File: config.mk
export PLATFORM = asap7
export DESIGN_NAME = hv_bist_ctrl
export DESIGN_NICKNAME = d
export VERILOG_FILES = /design/src/rtl/hv_bist_ctrl.sv
export SDC_FILE = /design/constraint.sdc
export NUM_CORES = 1
export LEC_CHECK = 0
export BUFFER_PORTS_ARGS = -buffer_cell BUFx4_ASAP7_75t_R
export CORE_MARGIN = 0.75
export CORE_UTILIZATION = 40
export CORNER = BC
export CTS_CLUSTER_DIAMETER = 25
export DETAILED_ROUTE_END_ITERATION = 8
export GPL_TIMING_DRIVEN = 0
export SLEW_MARGIN = 20
export SYNTH_ARGS = -nofsm -noshare
export SYNTH_HDL_FRONTEND = slang
export SYNTH_SLANG_ARGS = --single-unit
export TNS_END_PERCENT = 20
File: constraint.sdc
# times in ps, capacitances in fF
create_clock -name i_clk -period 548 [get_ports i_clk]
set_clock_uncertainty 10 [all_clocks]
set_input_delay 137 -clock i_clk [delete_from_list [all_inputs] [get_ports i_clk]]
set_output_delay 137 -clock i_clk [all_outputs]
set_load 0.5 [all_outputs]
File: src/rtl/hv_bist_ctrl.sv
// rtl/hv_bist_ctrl.sv - power-on self-test sequencer: analog BIST then logic BIST with per-phase timeouts
//
// Purpose: on i_bist_req, enables the analog BIST sequencer, captures its per-item fail
// flags when it finishes, fires a logic BIST start pulse, captures the logic BIST result,
// and reports a single-cycle completion with sticky results. Each phase has a watchdog.
//
// Ports:
//   i_clk, i_rst_n          clock, asynchronous active-low reset
//   i_bist_req              level request, accepted only in IDLE
//   i_bist_abort            level abort, effective in ABIST/LBIST
//   o_bist_en               enable to the analog BIST sequencer
//   i_lbist_en              analog sequencer finished all items
//   i_abist_status[5:0]     analog per-item fail flags {adc,sc,oc,opscod,ot,ov}
//   o_lbist_start           one-cycle logic BIST start pulse
//   i_lbist_done/_pass      logic BIST completion and result
//   o_bist_busy             sequence in progress
//   o_bist_done             one-cycle completion pulse
//   o_bist_fail             overall fail
//   o_bist_fail_vec[6:0]    {lbist, analog[5:0]} captured fail flags
//   o_bist_timeout          a phase watchdog expired

`timescale 1ns/1ps

module hv_bist_ctrl #(
  parameter int CLK_M        = 48,
  parameter int ABIST_TMO_US = 100,
  parameter int LBIST_TMO_US = 500
) (
  input  logic       i_clk,
  input  logic       i_rst_n,
  input  logic       i_bist_req,
  input  logic       i_bist_abort,
  output logic       o_bist_en,
  input  logic       i_lbist_en,
  input  logic [5:0] i_abist_status,
  output logic       o_lbist_start,
  input  logic       i_lbist_done,
  input  logic       i_lbist_pass,
  output logic       o_bist_busy,
  output logic       o_bist_done,
  output logic       o_bist_fail,
  output logic [6:0] o_bist_fail_vec,
  output logic       o_bist_timeout
);

  localparam int ABIST_TMO_CYC = ABIST_TMO_US * CLK_M;
  localparam int LBIST_TMO_CYC = LBIST_TMO_US * CLK_M;
  localparam int MAX_TMO_CYC   = (ABIST_TMO_CYC > LBIST_TMO_CYC) ? ABIST_TMO_CYC : LBIST_TMO_CYC;
  localparam int CNT_W         = $clog2(MAX_TMO_CYC + 1);

  localparam logic [CNT_W-1:0] ABIST_LAST = CNT_W'(ABIST_TMO_CYC - 1);
  localparam logic [CNT_W-1:0] LBIST_LAST = CNT_W'(LBIST_TMO_CYC - 1);

  localparam logic [1:0] S_IDLE  = 2'd0;
  localparam logic [1:0] S_ABIST = 2'd1;
  localparam logic [1:0] S_LBIST = 2'd2;
  localparam logic [1:0] S_DONE  = 2'd3;

  logic [1:0]       state_q, state_d;
  logic [CNT_W-1:0] cnt_q, cnt_d;
  logic             en_q, en_d;
  logic             start_q, start_d;
  logic             busy_q, busy_d;
  logic             done_q, done_d;
  logic             fail_q, fail_d;
  logic [6:0]       vec_q, vec_d;
  logic             tmo_q, tmo_d;

  always_comb begin
    state_d = state_q;
    cnt_d   = cnt_q;
    en_d    = en_q;
    start_d = 1'b0;
    busy_d  = busy_q;
    done_d  = 1'b0;
    vec_d   = vec_q;
    tmo_d   = tmo_q;

    case (state_q)
      S_IDLE: begin
        en_d   = 1'b0;
        busy_d = 1'b0;
        if (i_bist_req && !i_bist_abort) begin
          state_d = S_ABIST;
          cnt_d   = '0;
          en_d    = 1'b1;
          busy_d  = 1'b1;
          vec_d   = '0;
          tmo_d   = 1'b0;
        end
      end

      S_ABIST: begin
        if (i_bist_abort) begin
          state_d = S_IDLE;
          cnt_d   = '0;
          en_d    = 1'b0;
          busy_d  = 1'b0;
          vec_d   = '0;
          tmo_d   = 1'b0;
        end else if (i_lbist_en) begin
          // Completion beats a coincident watchdog expiry.
          vec_d[5:0] = i_abist_status;
          cnt_d      = '0;
          state_d    = S_LBIST;
          start_d    = 1'b1;
        end else if (cnt_q == ABIST_LAST) begin
          tmo_d   = 1'b1;
          state_d = S_DONE;
          en_d    = 1'b0;
          busy_d  = 1'b0;
          done_d  = 1'b1;
        end else begin
          cnt_d = cnt_q + 1'b1;
        end
      end

      S_LBIST: begin
        if (i_bist_abort) begin
          state_d = S_IDLE;
          cnt_d   = '0;
          en_d    = 1'b0;
          busy_d  = 1'b0;
          vec_d   = '0;
          tmo_d   = 1'b0;
        end else if (i_lbist_done) begin
          vec_d[6] = ~i_lbist_pass;
          state_d  = S_DONE;
          en_d     = 1'b0;
          busy_d   = 1'b0;
          done_d   = 1'b1;
        end else if (cnt_q == LBIST_LAST) begin
          // A logic BIST that never reports is treated as a logic BIST failure.
          vec_d[6] = 1'b1;
          tmo_d    = 1'b1;
          state_d  = S_DONE;
          en_d     = 1'b0;
          busy_d   = 1'b0;
          done_d   = 1'b1;
        end else begin
          cnt_d = cnt_q + 1'b1;
        end
      end

      default: begin
        // DONE lasts one cycle; abort and req are both ignored here.
        state_d = S_IDLE;
        en_d    = 1'b0;
        busy_d  = 1'b0;
      end
    endcase

    // Built from next-state values so the flag lines up with the done pulse.
    fail_d = (|vec_d) | tmo_d;
  end

  always_ff @(posedge i_clk or negedge i_rst_n) begin
    if (!i_rst_n) begin
      state_q <= S_IDLE;
      cnt_q   <= '0;
      en_q    <= 1'b0;
      start_q <= 1'b0;
      busy_q  <= 1'b0;
      done_q  <= 1'b0;
      fail_q  <= 1'b0;
      vec_q   <= '0;
      tmo_q   <= 1'b0;
    end else begin
      state_q <= state_d;
      cnt_q   <= cnt_d;
      en_q    <= en_d;
      start_q <= start_d;
      busy_q  <= busy_d;
      done_q  <= done_d;
      fail_q  <= fail_d;
      vec_q   <= vec_d;
      tmo_q   <= tmo_d;
    end
  end

  assign o_bist_en       = en_q;
  assign o_lbist_start   = start_q;
  assign o_bist_busy     = busy_q;
  assign o_bist_done     = done_q;
  assign o_bist_fail     = fail_q;
  assign o_bist_fail_vec = vec_q;
  assign o_bist_timeout  = tmo_q;

endmodule

# Word level (Yosys, flattened, before mapping)
# Index checks and enable logic that the tools add are counted.
# classes
eq_ne,12
muxes,51
n_reduce_logical,8
add_sub_neg,1
bitwise_logic,2
# op_table
operator,count
2-to-1 mux 15 bit,7
case mux 15 bit (3 select lines),1
2-to-1 mux 1 bit,27
case mux 7 bit (3 select lines),1
2-to-1 mux 6 bit,3
"adder 15 x 1 -> 15 bit, second input constant",1
"equality test 15 x 13 -> 1 bit, second input constant",1
"equality test 15 bit, second input constant",1
2-to-1 mux 2 bit,7
"inequality test 3 bit, second input constant",4
"inequality test 4 bit, second input constant",3
2-to-1 mux 7 bit,1
OR reduction 7 bit,1
case mux 1 bit (3 select lines),2
case mux 2 bit (3 select lines),1
AND reduction 3 bit,2
AND reduction 5 bit,1
nonzero test 3 bit,1
"equality test 2 x 1 -> 1 bit, second input constant",1
"equality test 2 bit, second input constant",1
zero test 2 bit,1
"inequality test 2 bit, second input constant",1
case mux 1 bit (2 select lines),1
logical AND 1 bit,1
3 further kinds,3
# word_totals
word_cells,82
out_inout_bits,13
regBits,29

# Depth between registers and ports, before layout
# Gate-level depths: netlist of run 1.
# depth
ltp_word,7
mapped_depth,9

# Least setup slack after synthesis of run 1
# Ideal clock, no wire load.
# synth_path
path_type,input -> register
start,input i_bist_abort
end,register cnt_q[12]
setup_ps,14.8
setup_slack_ps,242.2
path_stages,8
required_time_ps,523.2
t_arrival_ps,281.0
cell_sequence,BUFx2 > OR4x1 > OR4x1 > OA21x2 > INVx3 > BUFx12f > OR4x1 > AND3x2
# synth_between
elab_chain_len,4
word_cells_on_any_way,10
classes_between,4 x eq/ne; 3 x mux; 3 x reduce/logical
# synth_lines
element,line,rtl
"start, declared",32,"input logic i_bist_abort,"
zero test 1 bit,83,if (i_bist_req && !i_bist_abort) begin
logical AND 1 bit,83,
inequality test 2 bit (no source line),--,
AND reduction 5 bit (no source line),--,
"end signal, assigned",170,cnt_q <= cnt_d;
"end, declared",60,"logic [CNT_W-1:0] cnt_q, cnt_d;"
# Several ways; a longest one is shown, not always the timed one.
# A chain may end at the register's enable or synchronous reset.

# Worst setup path in the final report of run 1
# layout_path
start,register cnt_q[1]
end,register cnt_q[12]
# layout_between
elab_chain_len,5
word_cells_on_any_way,13
classes_between,1 x add/sub; 4 x eq/ne; 7 x mux; 1 x reduce/logical
# layout_lines
element,line,rtl
adder 15 x 1 -> 15 bit,"114, 141",
"2-to-1 mux 15 bit, on equally long branches","132, 107",
"2-to-1 mux 15 bit, on equally long branches","126, 101",
"2-to-1 mux 15 bit, on equally long branches","119, 94",
case mux 15 bit (3 select lines),79,case (state_q)
# Several ways; a longest one is shown, not always the timed one. The select of a mux whose other input is x is not followed.

==> results of run 1 <==
==> metal layers <==
metal / share of wire (%) / routed length (um) / global-route usage [%]
M3: 48 / 248 / 14.1
M7: 0 / 0 / 0
M5: 3.9 / 20 / 2.93
M6: 0 / 0 / 0
M4: 7.4 / 38 / 2.48
M2: 40 / 205 / 17.6
==> sequential cells by signal (all words and copies together) (netlist names) <==
| register | cells |
|---|---|
| o_bist_busy | 1 |
| o_lbist_start | 1 |
| o_bist_done | 1 |
| o_bist_fail | 1 |
| state_q | 2 |
| o_bist_fail_vec | 7 |
| o_bist_timeout | 1 |
| cnt_q | 15 |
==> metrics by stage <==
step / hold WS, ps / area, um^2 / setup slack (ps) / std cells
after CTS: 36.0 / 32.2 / 268 / 311
after global routing: 38.0 / 32.2 / 260 / 311
final: 35.5 / 32.2 / 267 / 311
after floorplan: 33.0 / 27.1 / 242 / 221
after detailed placement: 35.9 / 31.3 / 231 / 303
after global placement: 35.6 / 31.3 / 231 / 303
==> cells in the final DEF, fill, tap and decap left out, types with 2 or more instances in the layout <==
cell type                Yosys  layout
INVx1_ASAP7_75t_R           30      30
DFFASRHQNx1_ASAP7_75t_R     29      29
TIEHIx1_ASAP7_75t_R          1      29
BUFx4_ASAP7_75t_R            0      24
OR3x1_ASAP7_75t_R           17      17
BUFx2_ASAP7_75t_R            8      13
AND3x1_ASAP7_75t_R          11      11
AO21x1_ASAP7_75t_R          11      11
NOR2x1_ASAP7_75t_R           9       9
AND2x2_ASAP7_75t_R           8       8
AO32x1_ASAP7_75t_R           8       8
OR4x1_ASAP7_75t_R            7       7
NAND2x1_ASAP7_75t_R          6       6
OAI21x1_ASAP7_75t_R          6       6
OA21x2_ASAP7_75t_R           5       5
OA211x2_ASAP7_75t_R          5       5
OR5x1_ASAP7_75t_R            5       5
OR2x2_ASAP7_75t_R            4       4
AOI21x1_ASAP7_75t_R          3       3
OA33x2_ASAP7_75t_R           2       2
AND4x1_ASAP7_75t_R           2       2
AND3x2_ASAP7_75t_R           2       2
NOR3x1_ASAP7_75t_R           2       2
BUFx8_ASAP7_75t_R            0       2
==> logic make-up after synthesis <==
logic type,Yosys count,share of synthesized area [%]
flip-flops,29,42.4
XOR/XNOR,2,1.24
AO/OA/AOI/OAI,44,19.4
buffers and inverters,42,9.51
AND/OR/NAND/NOR,75,27.3
other,1,0.169
==> worst max-delay path by stage <==
stage | to | cells past startpoint
after floorplan | cnt_q[12] | 8
after global placement | cnt_q[11] | 8
after detailed placement | cnt_q[11] | 8
after CTS | cnt_q[12] | 9
after global routing | cnt_q[12] | 9
final | cnt_q[12] | 9
==> report_power, final <==
part / switching (W) / internal, W
Sequential: 0.00000564 / 0.0000591
Clock: 0.0000282 / 0.0000408
Combinational: 0.0000318 / 0.0000305
Total: 0.0000656 / 0.000130
==> layout make-up <==
class                           count  area [um^2]  share of cell area (%)
Buffer                             11         1.08                    3.35
Inverter                           31         1.39                    4.30
Sequential cell                    29         11.0                    34.1
Timing Repair Buffer               24         2.45                    7.60
Tap cell                           58         1.69                    5.25
Tie cell                           29         1.27                    3.93
Clock buffer                        8        0.948                    2.94
Multi-Input combinational cell    121         12.4                    38.5
==> results.sh, run 1 <==
export IMPL_status="finished clean"
export IMPL_post_route_clock_period_utilization_pct=51.3
export IMPL_dieWidth_um=9.55
export IMPL_synth_seq_area_share_pct=42.4
export IMPL_cts_post_setup_buffers_inserted=0
export IMPL_regToRegStartpoint="cnt_q[1]"
export IMPL_post_layout_nets=265
export IMPL_report_final_setup_viol=0
export IMPL_wirelength_routed_um=512
export IMPL_routed_via_density=6.49
export IMPL_worstReg2RegEnd="cnt_q[12]"
export IMPL_num_rows=29
export IMPL_cp_buffers_inverters=3
export IMPL_floorplan_initialDensity_pct=41.4
export IMPL_core_area_um2=62.6
export IMPL_totalNegativeSetupSlack_ps=0
export IMPL_timing_critical_path_from_type="flip-flop"
export IMPL_gpl_final_weighted_congestion=0.548
export IMPL_achievable_frequency_mhz=3560
export IMPL_netlist_top_cells_area="DFFASRHQNx1_ASAP7_75t_R (42%), OR3x1_ASAP7_75t_R (5.7%), INVx1_ASAP7_75t_R (5.1%)"
export IMPL_worst_hold_path_endpoint="cnt_q[4]"
export IMPL_worstSkewPairLatency_ps=37
export IMPL_synthFlopType="DFFASRHQNx1_ASAP7_75t_R"
export IMPL_worst_setup_path_end_kind="flip-flop"
export IMPL_period_needed_ps=281
export IMPL_wire_per_inst_um=1.65
export IMPL_port_buffer_count=24
export IMPL_syn_instance_count=193
export IMPL_post_synth_most_frequent_cells="INVx1_ASAP7_75t_R (30), DFFASRHQNx1_ASAP7_75t_R (29), OR3x1_ASAP7_75t_R (17), AND3x1_ASAP7_75t_R (11), AO21x1_ASAP7_75t_R (11)"
export IMPL_number_of_h_tree_levels=2
export IMPL_power_density_mw_per_mm2=6080
export IMPL_synth_area_leader_cell="DFFASRHQNx1_ASAP7_75t_R"
export IMPL_io_pins=26
export IMPL_rsz0062_at_grt="false"
export IMPL_overall_die_height_um=9.55
export IMPL_synth_avg_cell_area_um2=0.134
export IMPL_cts_clk_slew_worst_paths_ps=21
export IMPL_timing_critical_path_from="cnt_q[1]"
export IMPL_grt_max_degree=30
export IMPL_synth_most_common_cell="INVx1_ASAP7_75t_R"
export IMPL_grt_total_usage_pct=7.55
export IMPL_hold_class="reg2reg"
export IMPL_dieArea_um2=91.2
export IMPL_maxCapViolCount=0
export IMPL_postSynth_asyncResetShare_pct=100
export IMPL_drc=0
export IMPL_dp_hpwl_um=391
export IMPL_finalMaxSlewViolations=0
export IMPL_timing_hold_worst_path_depth=1
export IMPL_layout_drive_gt1_share_pct=30.4
export IMPL_cts_path_max_buffers=2
export IMPL_crit_fanout=10
export IMPL_cp_slowest_stage_delay_ps=60
export IMPL_synthesis_area_um2=25.9
export IMPL_via_count_of_the_first_global_routing_pass=1870
export IMPL_min_delay_start="cnt_q[4]"
export IMPL_critical_path_class="reg2reg"
export IMPL_r2r_slack_ps=267
export IMPL_area_delta_synth_final_pct=24.4
export IMPL_relSlewSlack_pct=83.2
export IMPL_crit_family="simple AND/OR/NAND/NOR gates"
export IMPL_synthDistinctLibCells=34
export IMPL_crit_chain="OR4x2 -> OR5x1 -> BUFx6f -> OA21x2 -> OA21x2 -> INVx3 -> BUFx12f -> OR4x1 -> AND3x2"
export IMPL_cts_repair_resize_count=0
export IMPL_syn_warnings=1
export IMPL_path_common_cell="OA21x2_ASAP7_75t_R"
export IMPL_dr_first_iter_drc_count=49
export IMPL_final_core_area_utilization_pct=51.5
export IMPL_cts_buffers_inserted=5
export IMPL_cp_required_ps=562
export IMPL_grt_pass1_wl_um=849
export IMPL_clkSinkCount=29
export IMPL_global_route_overflow_total=0
export IMPL_total_power_w=0.000196
export IMPL_residual_antenna_violating_net_count_after_detailed_routing=0
export IMPL_synth_seq_cells=29
export IMPL_n_antenna_cell=0
export IMPL_hold_violations=0
export IMPL_crit_path_slowest_cell="DFFASRHQNx1_ASAP7_75t_R"
export IMPL_clock_root_buffer="BUFx2_ASAP7_75t_R"
export IMPL_tightest_slew_ps=53.8
export IMPL_cellLeakagePower_nw=16.4
export IMPL_via_count=2018
export IMPL_fillers=367
export IMPL_vdd_ir_drop_max_mv=1.35
export IMPL_yosysTopAreaCellShare_pct=42.4
export IMPL_clock_tree_from_tritoncts="built"
export IMPL_arrival_time_of_data_at_the_critical_path_endpoint_ps=295
export IMPL_timing_reg2reg_worst_path_depth=9
export IMPL_cts_hold_fix_buffers=0
export IMPL_drt_pass1_iterations=2
Power figures use the tool's default switching activity.
==> inputs of run 2 (changes only) <==
ABC_AREA = 1   (was not set)
clock period = 260 ps   (was 548 ps; I/O delays follow)
==> run 2 against run 1 <==
  * Total power grew to 3.5 times the previous value
  * Worst hold slack worse by 13 ps
  * Count of clock-buffer cells in the layout is 2 lower
==> results.sh, run 2 <==
export IMPL_switching_share_of_power_pct=47.6
export IMPL_total_power_w=0.000678
export IMPL_seqPwrFrac_pct=26.3
export IMPL_synth_avg_cell_area_um2=0.133
export IMPL_number_of_h_tree_levels=2
export IMPL_commonest_non_fill_non_tap_cell_in_the_layout="INVx1_ASAP7_75t_R"
export IMPL_floorplan_initialDensity_pct=41.7
export IMPL_timing_critical_path_from="state_q[1]"
export IMPL_post_synth_most_frequent_cells="INVx1_ASAP7_75t_R (34), NOR2x1_ASAP7_75t_R (33), DFFASRHQNx1_ASAP7_75t_R (29), NAND2x1_ASAP7_75t_R (25), AO21x1_ASAP7_75t_R (14)"
export IMPL_arrival_time_of_data_at_the_critical_path_endpoint_ps=266
export IMPL_port_buffer_count=25
export IMPL_cts_path_max_buffers=2
export IMPL_dp_worst_setup_slack_ps=0.390
export IMPL_maxCapViolCount=0
export IMPL_tightest_slew_ps=55.3
export IMPL_syn_warnings=1
export IMPL_clkSinkCount=29
export IMPL_critical_path_class="reg2reg"
export IMPL_grt_total_usage_pct=6.42
export IMPL_regToRegStartpoint="state_q[1]"
export IMPL_timing_reg2reg_worst_path_depth=10
export IMPL_report_final_setup_viol=0
export IMPL_r2r_slack_ps=10
export IMPL_vdd_ir_drop_max_mv=5.26
export IMPL_gpl_final_weighted_congestion=0.557
export IMPL_worstSkewPairLatency_ps=38
export IMPL_comb_power_share_pct=56.9
export IMPL_status="finished clean"
export IMPL_layout_drive_gt1_share_pct=26.3
export IMPL_cts_hold_fix_buffers=0
export IMPL_dp_hpwl_um=364
export IMPL_final_cell_mix="INVx1_ASAP7_75t_R (34), NOR2x1_ASAP7_75t_R (33), DFFASRHQNx1_ASAP7_75t_R (29), TIEHIx1_ASAP7_75t_R (29)"
export IMPL_final_hold_worst_slack_ps=22.3
export IMPL_synth_most_common_cell="INVx1_ASAP7_75t_R"
export IMPL_drc=0
export IMPL_residual_antenna_violating_net_count_after_detailed_routing=0
export IMPL_global_route_overflow_total=0
export IMPL_cp_required_ps=275
export IMPL_via_count_of_the_first_global_routing_pass=1752
export IMPL_drt_m2_wl_um=200
export IMPL_achievable_frequency_mhz=3990
export IMPL_routed_via_density=5.61
export IMPL_cts_buffers_inserted=5
export IMPL_core_area_um2=67.8
export IMPL_grt_pass1_wl_um=792
export IMPL_dr_first_iter_drc_count=22
export IMPL_cts_clk_slew_worst_paths_ps=24
export IMPL_hold_class="in2async"
export IMPL_via_count=1875
export IMPL_power_internal_w=0.000355
export IMPL_synth_seq_cells=29
export IMPL_num_rows=30
export IMPL_synth_seq_area_share_pct=38.9
export IMPL_top_register="cnt_q"
export IMPL_cts_post_setup_buffers_inserted=0
export IMPL_relSlewSlack_pct=82.7
export IMPL_finalMaxSlewViolations=0
export IMPL_netlist_top_cells_area="DFFASRHQNx1_ASAP7_75t_R (39%), NOR2x1_ASAP7_75t_R (10%), NAND2x1_ASAP7_75t_R (7.7%)"
export IMPL_cts_repair_resize_count=0
export IMPL_period_needed_ps=250
export IMPL_worstReg2RegEnd="o_bist_fail"
export IMPL_synthFlopType="DFFASRHQNx1_ASAP7_75t_R"
export IMPL_syn_instance_count=213
export IMPL_n_antenna_cell=0
export IMPL_post_layout_nonfiller_instances=334
export IMPL_crit_fanout=7
export IMPL_grt_max_degree=30
export IMPL_yosysTopAreaCellShare_pct=38.9
export IMPL_io_pins=26
export IMPL_placed_cells_incl_taps=326
export IMPL_critPathCapture="o_bist_fail"
export IMPL_dieWidth_um=9.90
export IMPL_synth_area_leader_cell="DFFASRHQNx1_ASAP7_75t_R"
export IMPL_synthDistinctLibCells=30
export IMPL_dieArea_um2=98.1
export IMPL_post_route_clock_period_utilization_pct=96.3
export IMPL_hold_violations=0
export IMPL_m3WireLength_um=224
export IMPL_overall_die_height_um=9.90
export IMPL_rsz0062_at_grt="false"
export IMPL_drt_pass1_iterations=2
export IMPL_post_layout_nets=286
export IMPL_clock_root_buffer="BUFx2_ASAP7_75t_R"
export IMPL_wirelength_routed_um=467
export IMPL_wire_per_inst_um=1.40
export IMPL_postLayoutSetupSlackWorst_ps=9.59
export IMPL_timing_critical_path_from_type="flip-flop"
export IMPL_dr_wl_m4_um=29
export IMPL_clock_tree_from_tritoncts="built"
export IMPL_cellLeakagePower_nw=16.8
export IMPL_proportion_of_power_drawn_by_the_clock_network_pct=16.7
export IMPL_synthesis_area_um2=28.3
export IMPL_route_top_layer_used="M5"
export IMPL_area_delta_synth_final_pct=22.0
export IMPL_worst_setup_path_end_kind="flip-flop"
export IMPL_largest_register_ffs=15
export IMPL_postSynth_asyncResetShare_pct=100
export IMPL_power_density_mw_per_mm2=19700
export IMPL_switching_power_w=0.000323
-- run 2: cell types whose count changed in the layout (fill, tap and decap cells not counted), moves of 7 or more --
| cell | delta |
|---|---|
| AND2x2_ASAP7_75t_R | -7 |
| NOR2x1_ASAP7_75t_R | +24 |
| NAND2x1_ASAP7_75t_R | +19 |
| AND3x1_ASAP7_75t_R | -8 |
| OR3x1_ASAP7_75t_R | -17 |
-- run 2: layout make-up --
cell class / count / area, um^2
Fill cell: 377 / 33.3
Multi-Input combinational cell: 137 / 14.8
Sequential cell: 29 / 11.0
Timing Repair Buffer: 25 / 2.55
Inverter: 40 / 1.85
Tap cell: 60 / 1.75
Tie cell: 29 / 1.27
Clock buffer: 6 / 0.539
Buffer: 6 / 0.525
Clock inverter: 2 / 0.160
-- run 2: worst min path at each step --
stage | start | to | slack (ps) | cells past startpoint
6_report | i_rst_n | o_lbist_start | 22 | 1
5_1_grt | i_rst_n | o_lbist_start | 20 | 1
4_1_cts | i_rst_n | o_lbist_start | 22 | 1
3_5_place_dp | o_bist_fail_vec[2] | o_bist_fail_vec[2] | 30 | 1
3_3_place_gp | o_bist_fail_vec[2] | o_bist_fail_vec[2] | 31 | 1
2_1_floorplan | o_bist_fail_vec[2] | o_bist_fail_vec[2] | 29 | 1
-- run 2: logic make-up (layout without fill, tap and decap cells) --
group	Yosys count	after routing	share of synthesized area [%]
simple gates	88	88	33.1
buf+inv	46	79	8.41
compound gates	45	45	17.1
flops	29	29	38.9
xor+xnor	4	4	2.27
other cells	1	29	0.155
-- run 2: metal layers --
metal  vias to the layer above  global-route usage (%)
M7                           -                       0
M6                           0                       0
M5                           0                    2.07
M4                          19                    2.28
M3                          70                    12.3
M2                        1033                    14.8
M1                         753                       -
-- run 2: per-stage QoR --
step	utilization, %	TNS (ps)	instance area, um^2
floorplan	-	0	29.5
detailed placement	49.8	0	33.8
global route	50.9	0	34.5
finish	50.9	0	34.5
CTS	50.9	0	34.5
global placement	49.8	-0.0313	33.8
-- run 2: power by group through the flow --
stage,combinational (W),sequential [W],clock (W)
after floorplan,0.000306,0.000181,0
after global placement,0.000389,0.000183,0
after detailed placement,0.000390,0.000183,0
after CTS,0.000391,0.000179,0.000116
after global routing,0.000409,0.000181,0.000121
final,0.000386,0.000179,0.000114
-- run 2: critical path, stage by stage (launching register included) --
cell and delay, ps:
DFFASRHQNx1_ASAP7_75t_R 61, INVx2_ASAP7_75t_R 16, NAND2x1_ASAP7_75t_R 14, NOR2x2_ASAP7_75t_R 16, AO21x1_ASAP7_75t_R 26, NOR2x2_ASAP7_75t_R 21
INVx2_ASAP7_75t_R 24, AOI22x1_ASAP7_75t_R 14, NAND2x1_ASAP7_75t_R 15, NOR2x1_ASAP7_75t_R 9, NAND2x1_ASAP7_75t_R 8
